## src/rtl/fetch_queue_ctrl_pkg.sv

```systemverilog
// ============================================================================
// fetch_queue_ctrl_pkg : shared state encoding, sizing and count helpers
// Rev 1.0
// ============================================================================
`default_nettype none

package fetch_queue_ctrl_pkg;

  localparam int MAXW          = 4;
  localparam int DEFAULT_DEPTH = 64;

  typedef enum logic [1:0] {
    ST_IDLE  = 2'd0,
    ST_RUN   = 2'd1,
    ST_FLUSH = 2'd2
  } ctrl_state_t;

  // Requests of 5-7 words saturate to the per-cycle maximum.
  function automatic logic [2:0] clamp_cnt(input logic [2:0] cnt);
    return (cnt > 3'(MAXW)) ? 3'(MAXW) : cnt;
  endfunction

  function automatic logic [MAXW-1:0] therm_mask(input logic [2:0] n);
    logic [MAXW-1:0] m;
    m = '0;
    for (int i = 0; i < MAXW; i++) begin
      if (3'(i) < n) m[i] = 1'b1;
    end
    return m;
  endfunction

endpackage

`default_nettype wire

```

## src/rtl/queue_grant_calc.sv

```systemverilog
// ============================================================================
// queue_grant_calc : grant = min(clamp(request), limit), purely combinational
// Rev 1.0
// ============================================================================
`default_nettype none

module queue_grant_calc
  import fetch_queue_ctrl_pkg::*;
#(
  parameter int LIM_W = 7
) (
  input  logic [2:0]       i_req,
  input  logic [LIM_W-1:0] i_limit,
  output logic [2:0]       o_grant
);

  logic [2:0] w_req_c;

  assign w_req_c = clamp_cnt(i_req);
  // When the limit wins it is below the clamped request, so it fits in 3 bits.
  assign o_grant = (LIM_W'(w_req_c) > i_limit) ? i_limit[2:0] : w_req_c;

endmodule

`default_nettype wire

```

## src/rtl/fetch_queue_ctrl.sv

```systemverilog
// ============================================================================
// fetch_queue_ctrl : grant scheduler, shadow occupancy and flush sequencer
//                    for the four-port instruction FIFO
// Rev 1.0
// ============================================================================
`default_nettype none

module fetch_queue_ctrl
  import fetch_queue_ctrl_pkg::*;
#(
  parameter  int DEPTH = DEFAULT_DEPTH,
  localparam int OCC_W = $clog2(DEPTH) + 1
) (
  input  logic             clk,
  input  logic             reset,
  input  logic             enable,
  input  logic             flush,
  input  logic [2:0]       fetch_cnt,
  input  logic [2:0]       decode_slots,
  output logic [2:0]       fetch_accept,
  output logic [2:0]       fifo_wen,
  output logic [2:0]       fifo_ren,
  output logic             fifo_rst_n,
  output logic [MAXW-1:0]  rd_valid_mask,
  output logic [OCC_W-1:0] occupancy,
  output logic             q_full,
  output logic             q_empty,
  output logic [1:0]       ctrl_state
);

  ctrl_state_t      r_state;
  logic [OCC_W-1:0] r_occ;
  logic [MAXW-1:0]  r_mask;

  logic             w_active;
  logic [2:0]       w_wreq;
  logic [2:0]       w_rreq;
  logic [OCC_W-1:0] w_free;
  logic [2:0]       w_wg;
  logic [2:0]       w_rg;
  logic [OCC_W:0]   w_occ_sum;

  assign w_active = (r_state == ST_RUN) && !flush;
  assign w_wreq   = w_active ? fetch_cnt    : 3'd0;
  assign w_rreq   = w_active ? decode_slots : 3'd0;
  assign w_free   = OCC_W'(DEPTH) - r_occ;

  queue_grant_calc #(.LIM_W(OCC_W)) u_wr_grant (
    .i_req   (w_wreq),
    .i_limit (w_free),
    .o_grant (w_wg)
  );

  // Limit of zero on an empty queue keeps reads off a FIFO being written.
  queue_grant_calc #(.LIM_W(OCC_W)) u_rd_grant (
    .i_req   (w_rreq),
    .i_limit (r_occ),
    .o_grant (w_rg)
  );

  assign w_occ_sum = (OCC_W+1)'(r_occ) + (OCC_W+1)'(w_wg) - (OCC_W+1)'(w_rg);

  always_ff @(posedge clk) begin
    if (reset) begin
      r_state <= ST_IDLE;
      r_occ   <= '0;
      r_mask  <= '0;
    end else begin
      if (flush) begin
        r_occ  <= '0;
        r_mask <= '0;
      end else begin
        r_occ  <= w_occ_sum[OCC_W-1:0];
        r_mask <= therm_mask(w_rg);
      end
      case (r_state)
        ST_IDLE:  if (flush) r_state <= ST_FLUSH;
                  else if (enable) r_state <= ST_RUN;
        ST_RUN:   if (flush) r_state <= ST_FLUSH;
                  else if (!enable) r_state <= ST_IDLE;
        ST_FLUSH: if (flush) r_state <= ST_FLUSH;
                  else if (enable) r_state <= ST_RUN;
                  else r_state <= ST_IDLE;
        default:  r_state <= ST_IDLE;
      endcase
    end
  end

  always_ff @(posedge clk) begin
    if (!reset) assert (w_occ_sum[OCC_W] == 1'b0);
  end

  assign fetch_accept  = w_wg;
  assign fifo_wen      = w_wg;
  assign fifo_ren      = w_rg;
  assign fifo_rst_n    = ~(reset | (r_state == ST_FLUSH));
  assign rd_valid_mask = r_mask;
  assign occupancy     = r_occ;
  assign q_full        = (r_occ == OCC_W'(DEPTH));
  assign q_empty       = (r_occ == '0);
  assign ctrl_state    = r_state;

endmodule

`default_nettype wire

```

## config.mk

```make
export PLATFORM = ihp-sg13g2
export DESIGN_NAME = fetch_queue_ctrl
export DESIGN_NICKNAME = d
export VERILOG_FILES = /design/src/rtl/fetch_queue_ctrl_pkg.sv /design/src/rtl/queue_grant_calc.sv /design/src/rtl/fetch_queue_ctrl.sv
export SDC_FILE = /design/constraint.sdc
export NUM_CORES = 1
export LEC_CHECK = 0
export BUFFER_PORTS_ARGS = -buffer_cell sg13g2_buf_2
export CAP_MARGIN = 20
export CORE_UTILIZATION = 55
export DETAILED_ROUTE_END_ITERATION = 6
export GPL_TIMING_DRIVEN = 0
export HOLD_SLACK_MARGIN = 0.05
export PLACE_DENSITY = 0.8
export SETUP_SLACK_MARGIN = 0.2
export SYNTH_ARGS = -nofsm -noshare
export SYNTH_HDL_FRONTEND = slang
export SYNTH_SLANG_ARGS = --single-unit
```

## constraint.sdc

```tcl
create_clock -name clk -period 3.76 [get_ports clk]
set_input_delay 0.376 -clock clk [delete_from_list [all_inputs] [get_ports clk]]
set_output_delay 0.376 -clock clk [all_outputs]
set_load 0.02 [all_outputs]
```

==> results.sh, run 1 <==
export IMPL_status="complete, no violations"
export IMPL_detail_route_vias_per_cell=6.15
export IMPL_startpoint_type="flip-flop"
export IMPL_vias_in_the_first_global_route=1452
export IMPL_critical_path_class="reg -> reg"
export IMPL_setup_repair_after_global_routing_missed_its_margin="no"
export IMPL_synth_cells_most_frequent="24 x nor2_1, 16 x a21oi_1, 13 x dfrbpq_1, 13 x inv_1, 10 x o21ai_1"
export IMPL_pin_count=35
export IMPL_fin_tns_setup_ns=0
export IMPL_initialDrtViolationCount=189
export IMPL_floorplan_initialDensity_pct=57.3
export IMPL_die_w_um=102
export IMPL_design_die_area_mm2=0.0103
export IMPL_first_pass_iters=4
export IMPL_post_drt_wl_per_cell_um=22.3
export IMPL_synthesis_instances=192
export IMPL_tritoncts_num_buffers=3
export IMPL_globalRoutemetal3Util_pct=11.1
export IMPL_cp_data_arrival_time_ns=2.49
export IMPL_synth_most_common_cell="nor2_1"
export IMPL_p_leak_nw=97.7
export IMPL_synth_area_leader_cell="dfrbpq_1"
export IMPL_final_seq_area_um2=637
export IMPL_antenna_left=0
export IMPL_pwr_density_cell_mw_per_mm2=98.9
export IMPL_placement_rows=17
export IMPL_ys_seq_area_share_pct=26.1
export IMPL_numClockSinks=13
export IMPL_final_hold_vio_count=0
export IMPL_post_cts_hold_buffer_count=0
export IMPL_grt_overflow_total=0
export IMPL_placed_cells_incl_taps=243
export IMPL_number_of_antenna_violations_at_the_first_check_in_global_routing=0
export IMPL_floorplan_core_area_mm2=0.00426
export IMPL_place_port_buffers=34
export IMPL_finalWorstPathRequiredPeriod_ns=2.44
export IMPL_synth_yosys_warnings=1
export IMPL_cts_setup_buffers=0
export IMPL_dp_hpwl_um=4470
export IMPL_ctsLongestPathBuffers=2
export IMPL_multi_input_comb_area_mm2=0.00162
export IMPL_tritoncts="done"
export IMPL_worst_slew_margin_rel_pct=86.2
export IMPL_via_count=1518
export IMPL_grtUsagemetal4_pct=0
export IMPL_ctsRootBufferMaster="buf_2"
export IMPL_synth_cell_area_mm2=0.00244
export IMPL_num_tap_cells=0
export IMPL_finalWeightedCongestion=0.505
export IMPL_cp_end_kind="flip-flop"
export IMPL_setup_viol=0
export IMPL_hold_path_cell_count=2
export IMPL_total_nets_final=258
export IMPL_worst_skew_pair_late_latency_ns=0.18
export IMPL_worst_r2r_cell_count=12
export IMPL_gr_usage_all_layers_pct=7.48
export IMPL_metal2_usage_pct=20.0
export IMPL_drc_errors=0
export IMPL_most_area_consuming_cells_after_synthesis="dfrbpq_1 26%, nor2_1 7.1%, a21oi_1 5.9%, xnor2_1 4.8%, mux2_1 3.7%"
export IMPL_cts_resized_gates=0
export IMPL_finalWirelength_um=5500
export IMPL_hold_worst_slack_ns=0.334
export IMPL_pin_count_of_the_biggest_net_entering_global_routing=9
export IMPL_postSynth_topFlopCell="dfrbpq_1"
export IMPL_slew_violations=0
export IMPL_clock_skew_ns=0.00902
export IMPL_non_filler_instance_count_after_layout=247
export IMPL_fanout_violations=0
export IMPL_post_route_period_util_pct=64.8
export IMPL_dieHeight_um=102
export IMPL_cap_viol_max_count=0
export IMPL_antenna_diode_count=0
export IMPL_relative_area_change_from_synthesis_to_final_layout_pct=19.0
export IMPL_netlist_cell_type_count=35
export IMPL_global_route_peak_usage_layer="Metal2"
export IMPL_drive_above_1_share_pct=21.1
export IMPL_cp_required_ns=3.81
export IMPL_pre_cts_slack_ns=1.41
export IMPL_clk_pin_slew_worst_paths_ns=0.09
export IMPL_grt_first_pass_wirelength_um=8950
export IMPL_critPathMaxFanout=8
export IMPL_syn_avg_cell_area_um2=12.7
export IMPL_nFillCells=227
export IMPL_vdd_ir_drop_worst_mv=0.828
export IMPL_worst_setup_slack_after_layout_ns=1.32
export IMPL_postSynthRegisterBits=13
export IMPL_clock_tree_htree_level_count=1
export IMPL_worst_slew_pin_slew_ns=0.345
export IMPL_max_freq_mhz=410
export IMPL_holdCritPathClass="in -> reg"
export IMPL_yosysTopAreaCellShare_pct=26.1
## where the power goes
group / internal [mW] / switching [mW]
Sequential: 0.188 / 0.00156
Combinational: 0.0204 / 0.0300
Clock: 0.0169 / 0.0308
Total: 0.225 / 0.0624
## layout make-up
class                   instances  share of cell area (%)
multi-input cells             155                    55.7
plain buffers                   9                    3.50
repair buffers                 39                    11.9
tie cells                      13                    3.25
flip-flops and latches         13                    21.9
clock buffers                   3                   0.937
clock inverters                 1                   0.187
inverters                      14                    2.69
## worst paths after layout
check                    start            end  slack [ns]
setup / recovery  occupancy[1]   occupancy[6]        1.32
hold / removal           reset  ctrl_state[1]        0.33
setup reg to reg  occupancy[1]   occupancy[6]        1.32
hold reg to reg   occupancy[5]   occupancy[5]        0.38
## layer usage
metal,vias up,wire length (um)
Metal2,660,2680
Metal5,-,0
Metal3,86,2400
Metal4,0,423
Metal1,772,-
## cells in the final DEF, fill, tap and decap left out, drive strengths merged, types with 6 or more instances in the layout
| cell | count |
|---|---|
| inv | 15 |
| o21ai | 10 |
| and2 | 6 |
| nor2 | 25 |
| buf | 51 |
| nand2b | 7 |
| dfrbpq | 13 |
| nor3 | 11 |
| tiehi | 13 |
| xnor2 | 8 |
| nand3 | 7 |
| nor2b | 8 |
| a21oi | 16 |
| nand2 | 10 |
| or2 | 7 |
## through the flow
step	instance area, um^2	power (mW)	util, %
final	2900	0.287	68.2
after global routing	2900	0.300	68.2
after CTS	2900	0.289	68.2
after detailed placement	2870	0.243	67.5
after global placement	2840	0.241	66.6
after floorplan	2530	0.227	-
## flip-flops by register name (all words and copies together), names as in the netlist
| signal | count |
|---|---|
| rd_valid_mask | 4 |
| occupancy | 7 |
| ctrl_state | 2 |
## cell families (layout without fill, tap and decap cells)
group	Yosys count	count (layout)	share of synthesized area, %
and+or+nand+nor	100	100	39.6
AOI/OAI and AO/OA	40	40	17.0
buffers and inverters	23	66	7.36
DFF	13	13	26.1
xor gates and xnor gates	10	10	5.95
muxes	5	5	3.72
other	1	13	0.297
## worst max-delay path: stages, from the launching register on
cell and delay, ns:
dfrbpq_1 0.22, buf_8 0.08, buf_1 0.15, nor2_2 0.12, nand4_1 0.19, a221oi_1 0.28
a22oi_1 0.21, o21ai_1 0.08, nand4_1 0.31, o21ai_1 0.26, nand4_1 0.19, and3_1 0.13
nor3_2 0.08
No activity file was read; power rests on OpenSTA's default activity.
==> inputs of run 2 (changes only) <==
--- a/config.mk
+++ b/config.mk
@@ -7,11 +7,11 @@
 export LEC_CHECK = 0
 export BUFFER_PORTS_ARGS = -buffer_cell sg13g2_buf_2
 export CAP_MARGIN = 20
-export CORE_UTILIZATION = 55
+export CORE_UTILIZATION = 51
 export DETAILED_ROUTE_END_ITERATION = 6
 export GPL_TIMING_DRIVEN = 0
 export HOLD_SLACK_MARGIN = 0.05
-export PLACE_DENSITY = 0.8
+export PLACE_DENSITY = 0.78
 export SETUP_SLACK_MARGIN = 0.2
 export SYNTH_ARGS = -nofsm -noshare
 export SYNTH_HDL_FRONTEND = slang
==> constraint.sdc (replaced) <==
create_clock -name clk -period 2.2 [get_ports clk]
set_input_delay 0.22 -clock clk [delete_from_list [all_inputs] [get_ports clk]]
set_output_delay 0.22 -clock clk [all_outputs]
set_load 0.02 [all_outputs]
==> run 2 against run 1 <==
Maximum frequency rose by 17%. Critical endpoint is now occupancy[4]. Clock skew fell by 0.0046 ns. Worst hold slack got worse by 0.15 ns. Critical path depth rose by 4. Final cell count rose by 13%. Total power rose by 75%. Critical path type unchanged. Die area rose by 5.1%.
==> results.sh, run 2 (synthesis results as in run 1) <==
export IMPL_status="complete, no violations"
export IMPL_worst_slew_margin_rel_pct=89.3
export IMPL_antenna_left=0
export IMPL_cp_end_kind="flip-flop"
export IMPL_pre_cts_slack_ns=-0.124
export IMPL_total_nets_final=290
export IMPL_number_of_antenna_violations_at_the_first_check_in_global_routing=0
export IMPL_clock_tree_htree_level_count=1
export IMPL_p_total_mw=0.502
export IMPL_dpl_cell_area_mm2=0.00288
export IMPL_finalWirelength_um=6280
export IMPL_worst_r2r_cell_count=16
export IMPL_worst_path_largest_cell_delay_ns=0.21
export IMPL_relative_area_change_from_synthesis_to_final_layout_pct=34.6
export IMPL_cp_required_ns=2.26
export IMPL_layout_core_utilization_pct=74.5
export IMPL_post_cts_hold_buffer_count=0
export IMPL_dp_hpwl_um=4520
export IMPL_drc_errors=0
export IMPL_ctsRootBufferMaster="buf_2"
export IMPL_via_count=1730
export IMPL_fanout_violations=0
export IMPL_pin_count=35
export IMPL_pwr_density_cell_mw_per_mm2=153
export IMPL_gr_usage_all_layers_pct=7.70
export IMPL_final_hold_vio_count=0
export IMPL_drive_above_1_share_pct=28.3
export IMPL_design_die_area_mm2=0.0109
export IMPL_dieHeight_um=104
export IMPL_die_w_um=104
export IMPL_placement_rows=17
export IMPL_worst_slew_pin_slew_ns=0.268
export IMPL_worst_setup_slack_after_layout_ns=0.110
export IMPL_tritoncts="done"
export IMPL_startpoint_type="flip-flop"
export IMPL_clk_pin_slew_worst_paths_ns=0.08
export IMPL_grt_overflow_total=0
export IMPL_hold_worst_slack_ns=0.187
export IMPL_numClockSinks=13
export IMPL_vdd_ir_drop_worst_mv=1.81
export IMPL_antenna_diode_count=0
export IMPL_num_tap_cells=0
export IMPL_max_freq_mhz=478
export IMPL_nFillCells=230
export IMPL_timing_critical_path_cells="buf_8 -> buf_16 -> nor2_2 -> nand4_1 -> buf_1 -> inv_2 -> nor3_2 -> buf_2 -> or2_1 -> mux2_1 -> a221oi_1 -> buf_2 -> nor2_2 -> nor4_1 -> nor2b_2 -> mux2_1"
export IMPL_clock_skew_ns=0.00443
export IMPL_final_common_cell="buf_2"
export IMPL_timing_critical_path_slowest_stage_cell="dfrbpq_2"
export IMPL_grt_first_pass_wirelength_um=9460
export IMPL_finalWeightedCongestion=0.508
export IMPL_path_delay_family="simple AND/OR/NAND/NOR gates"
export IMPL_setup_viol=0
export IMPL_vias_in_the_first_global_route=1525
export IMPL_tritoncts_num_buffers=3
export IMPL_cap_viol_max_count=0
export IMPL_first_pass_iters=4
export IMPL_design_area_mm2=0.00328
export IMPL_cp_data_arrival_time_ns=2.15
export IMPL_slew_violations=0
export IMPL_largest_register_ffs=7
export IMPL_post_route_period_util_pct=95.0
export IMPL_floorplan_core_area_mm2=0.00441
export IMPL_worst_skew_pair_late_latency_ns=0.18
export IMPL_initialDrtViolationCount=228
export IMPL_critical_path_class="reg -> reg"
export IMPL_finalWorstPathRequiredPeriod_ns=2.09
export IMPL_cp_num_cells=16
export IMPL_floorplan_initialDensity_pct=55.3
export IMPL_place_port_buffers=34
export IMPL_detail_route_vias_per_cell=6.20
export IMPL_holdCritPathClass="in -> reg"
export IMPL_ctsLongestPathBuffers=2
export IMPL_post_drt_wl_per_cell_um=22.5
export IMPL_setup_repair_after_global_routing_missed_its_margin="yes"
export IMPL_critPathMaxFanout=8
export IMPL_final_cell_mix="45 x buf_2, 31 x buf_1, 23 x nor2_1, 14 x a21oi_1, 13 x tiehi"
export IMPL_pin_count_of_the_biggest_net_entering_global_routing=9
export IMPL_hold_path_cell_count=2
export IMPL_critical_path_buf_inv_count=6
export IMPL_p_leak_nw=87.8
## run 2: changes by cell type in the layout (fill, tap and decap cells not counted), sizes merged
cell / change
buf: +32
## run 2: cell type report
cell class	instances	area [um^2]	area share, %
Multi-Input combinational cell	155	1660	50.6
Inverter	14	87.1	2.65
Timing Repair Buffer	71	664	20.2
Sequential cell	13	644	19.6
Clock buffer	3	27.2	0.829
Tie cell	13	94.3	2.87
Buffer	9	102	3.09
Clock inverter	1	5.44	0.166
## run 2: through the flow
step                      setup TNS (ns)  std cells
after global placement           -0.0374        238
after detailed placement          -0.346        243
after global routing              -0.108        279
after CTS                              0        263
final                                  0        279
after floorplan                        0        204
## run 2: path summary, 6_finish.rpt
path	start	end	slack, ns
setup / recovery	occupancy[1]	occupancy[4]	0.11
hold / removal	reset	ctrl_state[1]	0.19
setup reg to reg	occupancy[1]	occupancy[4]	0.11
hold reg to reg	occupancy[5]	occupancy[5]	0.39
## run 2: power breakdown
| group | internal (mW) | switching [mW] | total, mW |
|---|---|---|---|
| sequential | 0.321 | 0.00273 | 0.324 |
| clock | 0.0290 | 0.0524 | 0.0814 |
| combinational | 0.0404 | 0.0560 | 0.0965 |
## run 2: routing by layer
metal | wire, um | vias up | track usage, %
Metal5 | 0 | - | 0
Metal4 | 606 | 0 | 0.135
Metal3 | 2490 | 111 | 10.8
Metal2 | 3180 | 776 | 21.2
Metal1 | - | 843 | -
## run 2: what timing repair did
| item | CTS | global route |
|---|---|---|
| pin swaps | 12 | 27 |
| endpoints found under the setup margin | 5 | 5 |
| hold endpoints to repair | 0 | 0 |
| setup buffers | 16 | 16 |
| gates resized for setup | 13 | 17 |
| gates cloned | 0 | 0 |
==> inputs of run 3 (changes only) <==
--- a/config.mk
+++ b/config.mk
@@ -7,11 +7,11 @@
 export LEC_CHECK = 0
 export BUFFER_PORTS_ARGS = -buffer_cell sg13g2_buf_2
 export CAP_MARGIN = 20
-export CORE_UTILIZATION = 51
+export CORE_UTILIZATION = 55
 export DETAILED_ROUTE_END_ITERATION = 6
 export GPL_TIMING_DRIVEN = 0
 export HOLD_SLACK_MARGIN = 0.05
-export PLACE_DENSITY = 0.78
+export PLACE_DENSITY = 0.8
 export SETUP_SLACK_MARGIN = 0.2
 export SYNTH_ARGS = -nofsm -noshare
 export SYNTH_HDL_FRONTEND = slang
==> constraint.sdc (replaced) <==
create_clock -name clk -period 2.7 [get_ports clk]
set_input_delay 0.27 -clock clk [delete_from_list [all_inputs] [get_ports clk]]
set_output_delay 0.27 -clock clk [all_outputs]
set_load 0.02 [all_outputs]
==> run 3 against run 2 <==
Routed wire length decreased by 11%. Sequential share of layout area increased by 2.0 points. Register-to-register slack improved by 0.33 ns. Utilization decreased by 5.3 points. Critical path depth decreased by 2. Highest routed layer unchanged. Clock power decreased by 18%. Sequential power decreased by 19%.
==> results.sh, run 3 (synthesis results as in run 1) <==
export IMPL_slew_violations=0
export IMPL_critical_path_class="reg -> reg"
export IMPL_worst_r2r_cell_count=14
export IMPL_timing_hold_worst_start="enable"
export IMPL_worst_slew_margin_rel_pct=87.8
export IMPL_timing_rr_start="occupancy[1]"
export IMPL_numClockSinks=13
export IMPL_grt_overflow_total=0
export IMPL_die_w_um=102
export IMPL_placed_cells_incl_taps=243
export IMPL_number_of_antenna_violations_at_the_first_check_in_global_routing=0
export IMPL_status="complete, no violations"
export IMPL_critPathMaxFanout=8
export IMPL_cp_data_arrival_time_ns=2.31
export IMPL_largest_register_ffs=7
export IMPL_drive_above_1_share_pct=21.5
export IMPL_finalWeightedCongestion=0.505
export IMPL_floorplan_initialDensity_pct=57.3
export IMPL_p_leak_nw=96.4
export IMPL_relative_area_change_from_synthesis_to_final_layout_pct=20.6
export IMPL_pwr_density_cell_mw_per_mm2=136
export IMPL_detail_route_vias_per_cell=6.18
export IMPL_finalWorstPathRequiredPeriod_ns=2.26
export IMPL_initialDrtViolationCount=184
export IMPL_total_nets_final=262
export IMPL_final_hold_vio_count=0
export IMPL_cp_end_kind="flip-flop"
export IMPL_worst_hold_path_endpoint="ctrl_state[0]"
export IMPL_setup_viol=0
export IMPL_final_common_cell="buf_2"
export IMPL_first_pass_iters=4
export IMPL_fanout_violations=0
export IMPL_tritoncts_num_buffers=3
export IMPL_tritoncts="done"
export IMPL_cts_resized_gates=0
export IMPL_gr_usage_all_layers_pct=7.48
export IMPL_p_total_mw=0.402
export IMPL_worst_setup_slack_after_layout_ns=0.441
export IMPL_pin_count_of_the_biggest_net_entering_global_routing=9
export IMPL_ctsLongestPathBuffers=2
export IMPL_cap_viol_max_count=0
export IMPL_cp_required_ns=2.75
export IMPL_via_count=1551
export IMPL_grt_first_pass_wirelength_um=8950
export IMPL_antenna_left=0
export IMPL_drc_errors=0
export IMPL_post_cts_hold_buffer_count=0
export IMPL_clock_skew_ns=0.00810
export IMPL_floorplan_core_area_mm2=0.00426
export IMPL_post_route_period_util_pct=83.7
export IMPL_design_die_area_mm2=0.0103
export IMPL_worst_skew_pair_late_latency_ns=0.18
export IMPL_clock_tree_htree_level_count=1
export IMPL_dp_hpwl_um=4470
export IMPL_worst_slew_pin_slew_ns=0.307
export IMPL_startpoint_type="flip-flop"
export IMPL_max_freq_mhz=443
export IMPL_place_port_buffers=34
export IMPL_antenna_diode_count=0
export IMPL_holdCritPathClass="in -> reg"
export IMPL_pin_count=35
export IMPL_cts_setup_buffers=0
export IMPL_non_filler_instance_count_after_layout=251
export IMPL_final_cell_mix="40 x buf_2, 24 x nor2_1, 16 x a21oi_1, 14 x inv_1"
export IMPL_r2r_end="occupancy[6]"
export IMPL_num_tap_cells=0
export IMPL_setup_repair_after_global_routing_missed_its_margin="no"
export IMPL_finalWirelength_um=5600
export IMPL_placement_rows=17
export IMPL_post_drt_wl_per_cell_um=22.3
export IMPL_ctsRootBufferMaster="buf_2"
export IMPL_vias_in_the_first_global_route=1452
export IMPL_clk_pin_slew_worst_paths_ns=0.09
export IMPL_vdd_ir_drop_worst_mv=1.15
export IMPL_dieHeight_um=102
export IMPL_hold_path_cell_count=3
export IMPL_worst_r2r_setup_slack_ns=0.44
export IMPL_pre_cts_slack_ns=0.353
export IMPL_fin_tns_setup_ns=0
-- run 3: metal layers --
layer   global-route usage, %  wire length, um
Metal4                      0              453
Metal2                   20.0             2730
Metal5                      0                0
Metal3                   11.1             2410
-- run 3: power by group --
part | total (mW) | switching, mW | internal (mW)
Clock | 0.0667 | 0.0430 | 0.0236
Combinational | 0.0716 | 0.0424 | 0.0291
Sequential | 0.263 | 0.00217 | 0.261
Total | 0.402 | 0.0876 | 0.314
-- run 3: how the worst max path moves through the flow --
stage                            start      endpoint  slack (ns)  depth (start not counted)
after floorplan           occupancy[2]  occupancy[6]        0.67                         13
after global placement    occupancy[2]  occupancy[6]        0.45                         10
after detailed placement  occupancy[1]  occupancy[6]        0.35                         12
after CTS                 occupancy[1]  occupancy[6]        0.29                         12
after global routing      occupancy[1]  occupancy[6]        0.22                         13
final                     occupancy[1]  occupancy[6]        0.44                         14
-- run 3: cell type report --
cell class	count	area (um^2)
Buffer	9	102
Clock buffer	3	27.2
Clock inverter	1	5.44
Fill cell	221	1310
Inverter	14	78.0
Multi-Input combinational cell	155	1620
Sequential cell	13	637
Tie cell	13	94.3
Timing Repair Buffer	43	383
-- run 3: worst max-delay path, cell delays in order, from the launching register on --
cell	delay, ns
dfrbpq_1	0.22
buf_8	0.08
buf_1	0.15
nor2_2	0.12
nand4_1	0.19
inv_2	0.07
o21ai_1	0.14
a22oi_1	0.22
or4_1	0.15
nand4_1	0.12
buf_4	0.12
o21ai_1	0.16
nand4_1	0.18
and3_1	0.13
nor3_2	0.08
-- run 3: per-stage QoR --
step / area, um^2 / util, % / hold WS, ns
finish: 2940 / 69.1 / 0.231
floorplan: 2530 / - / 0.328
CTS: 2900 / 68.2 / 0.220
detailed placement: 2870 / 67.5 / 0.361
global placement: 2840 / 66.6 / 0.357
global route: 2940 / 69.1 / 0.216
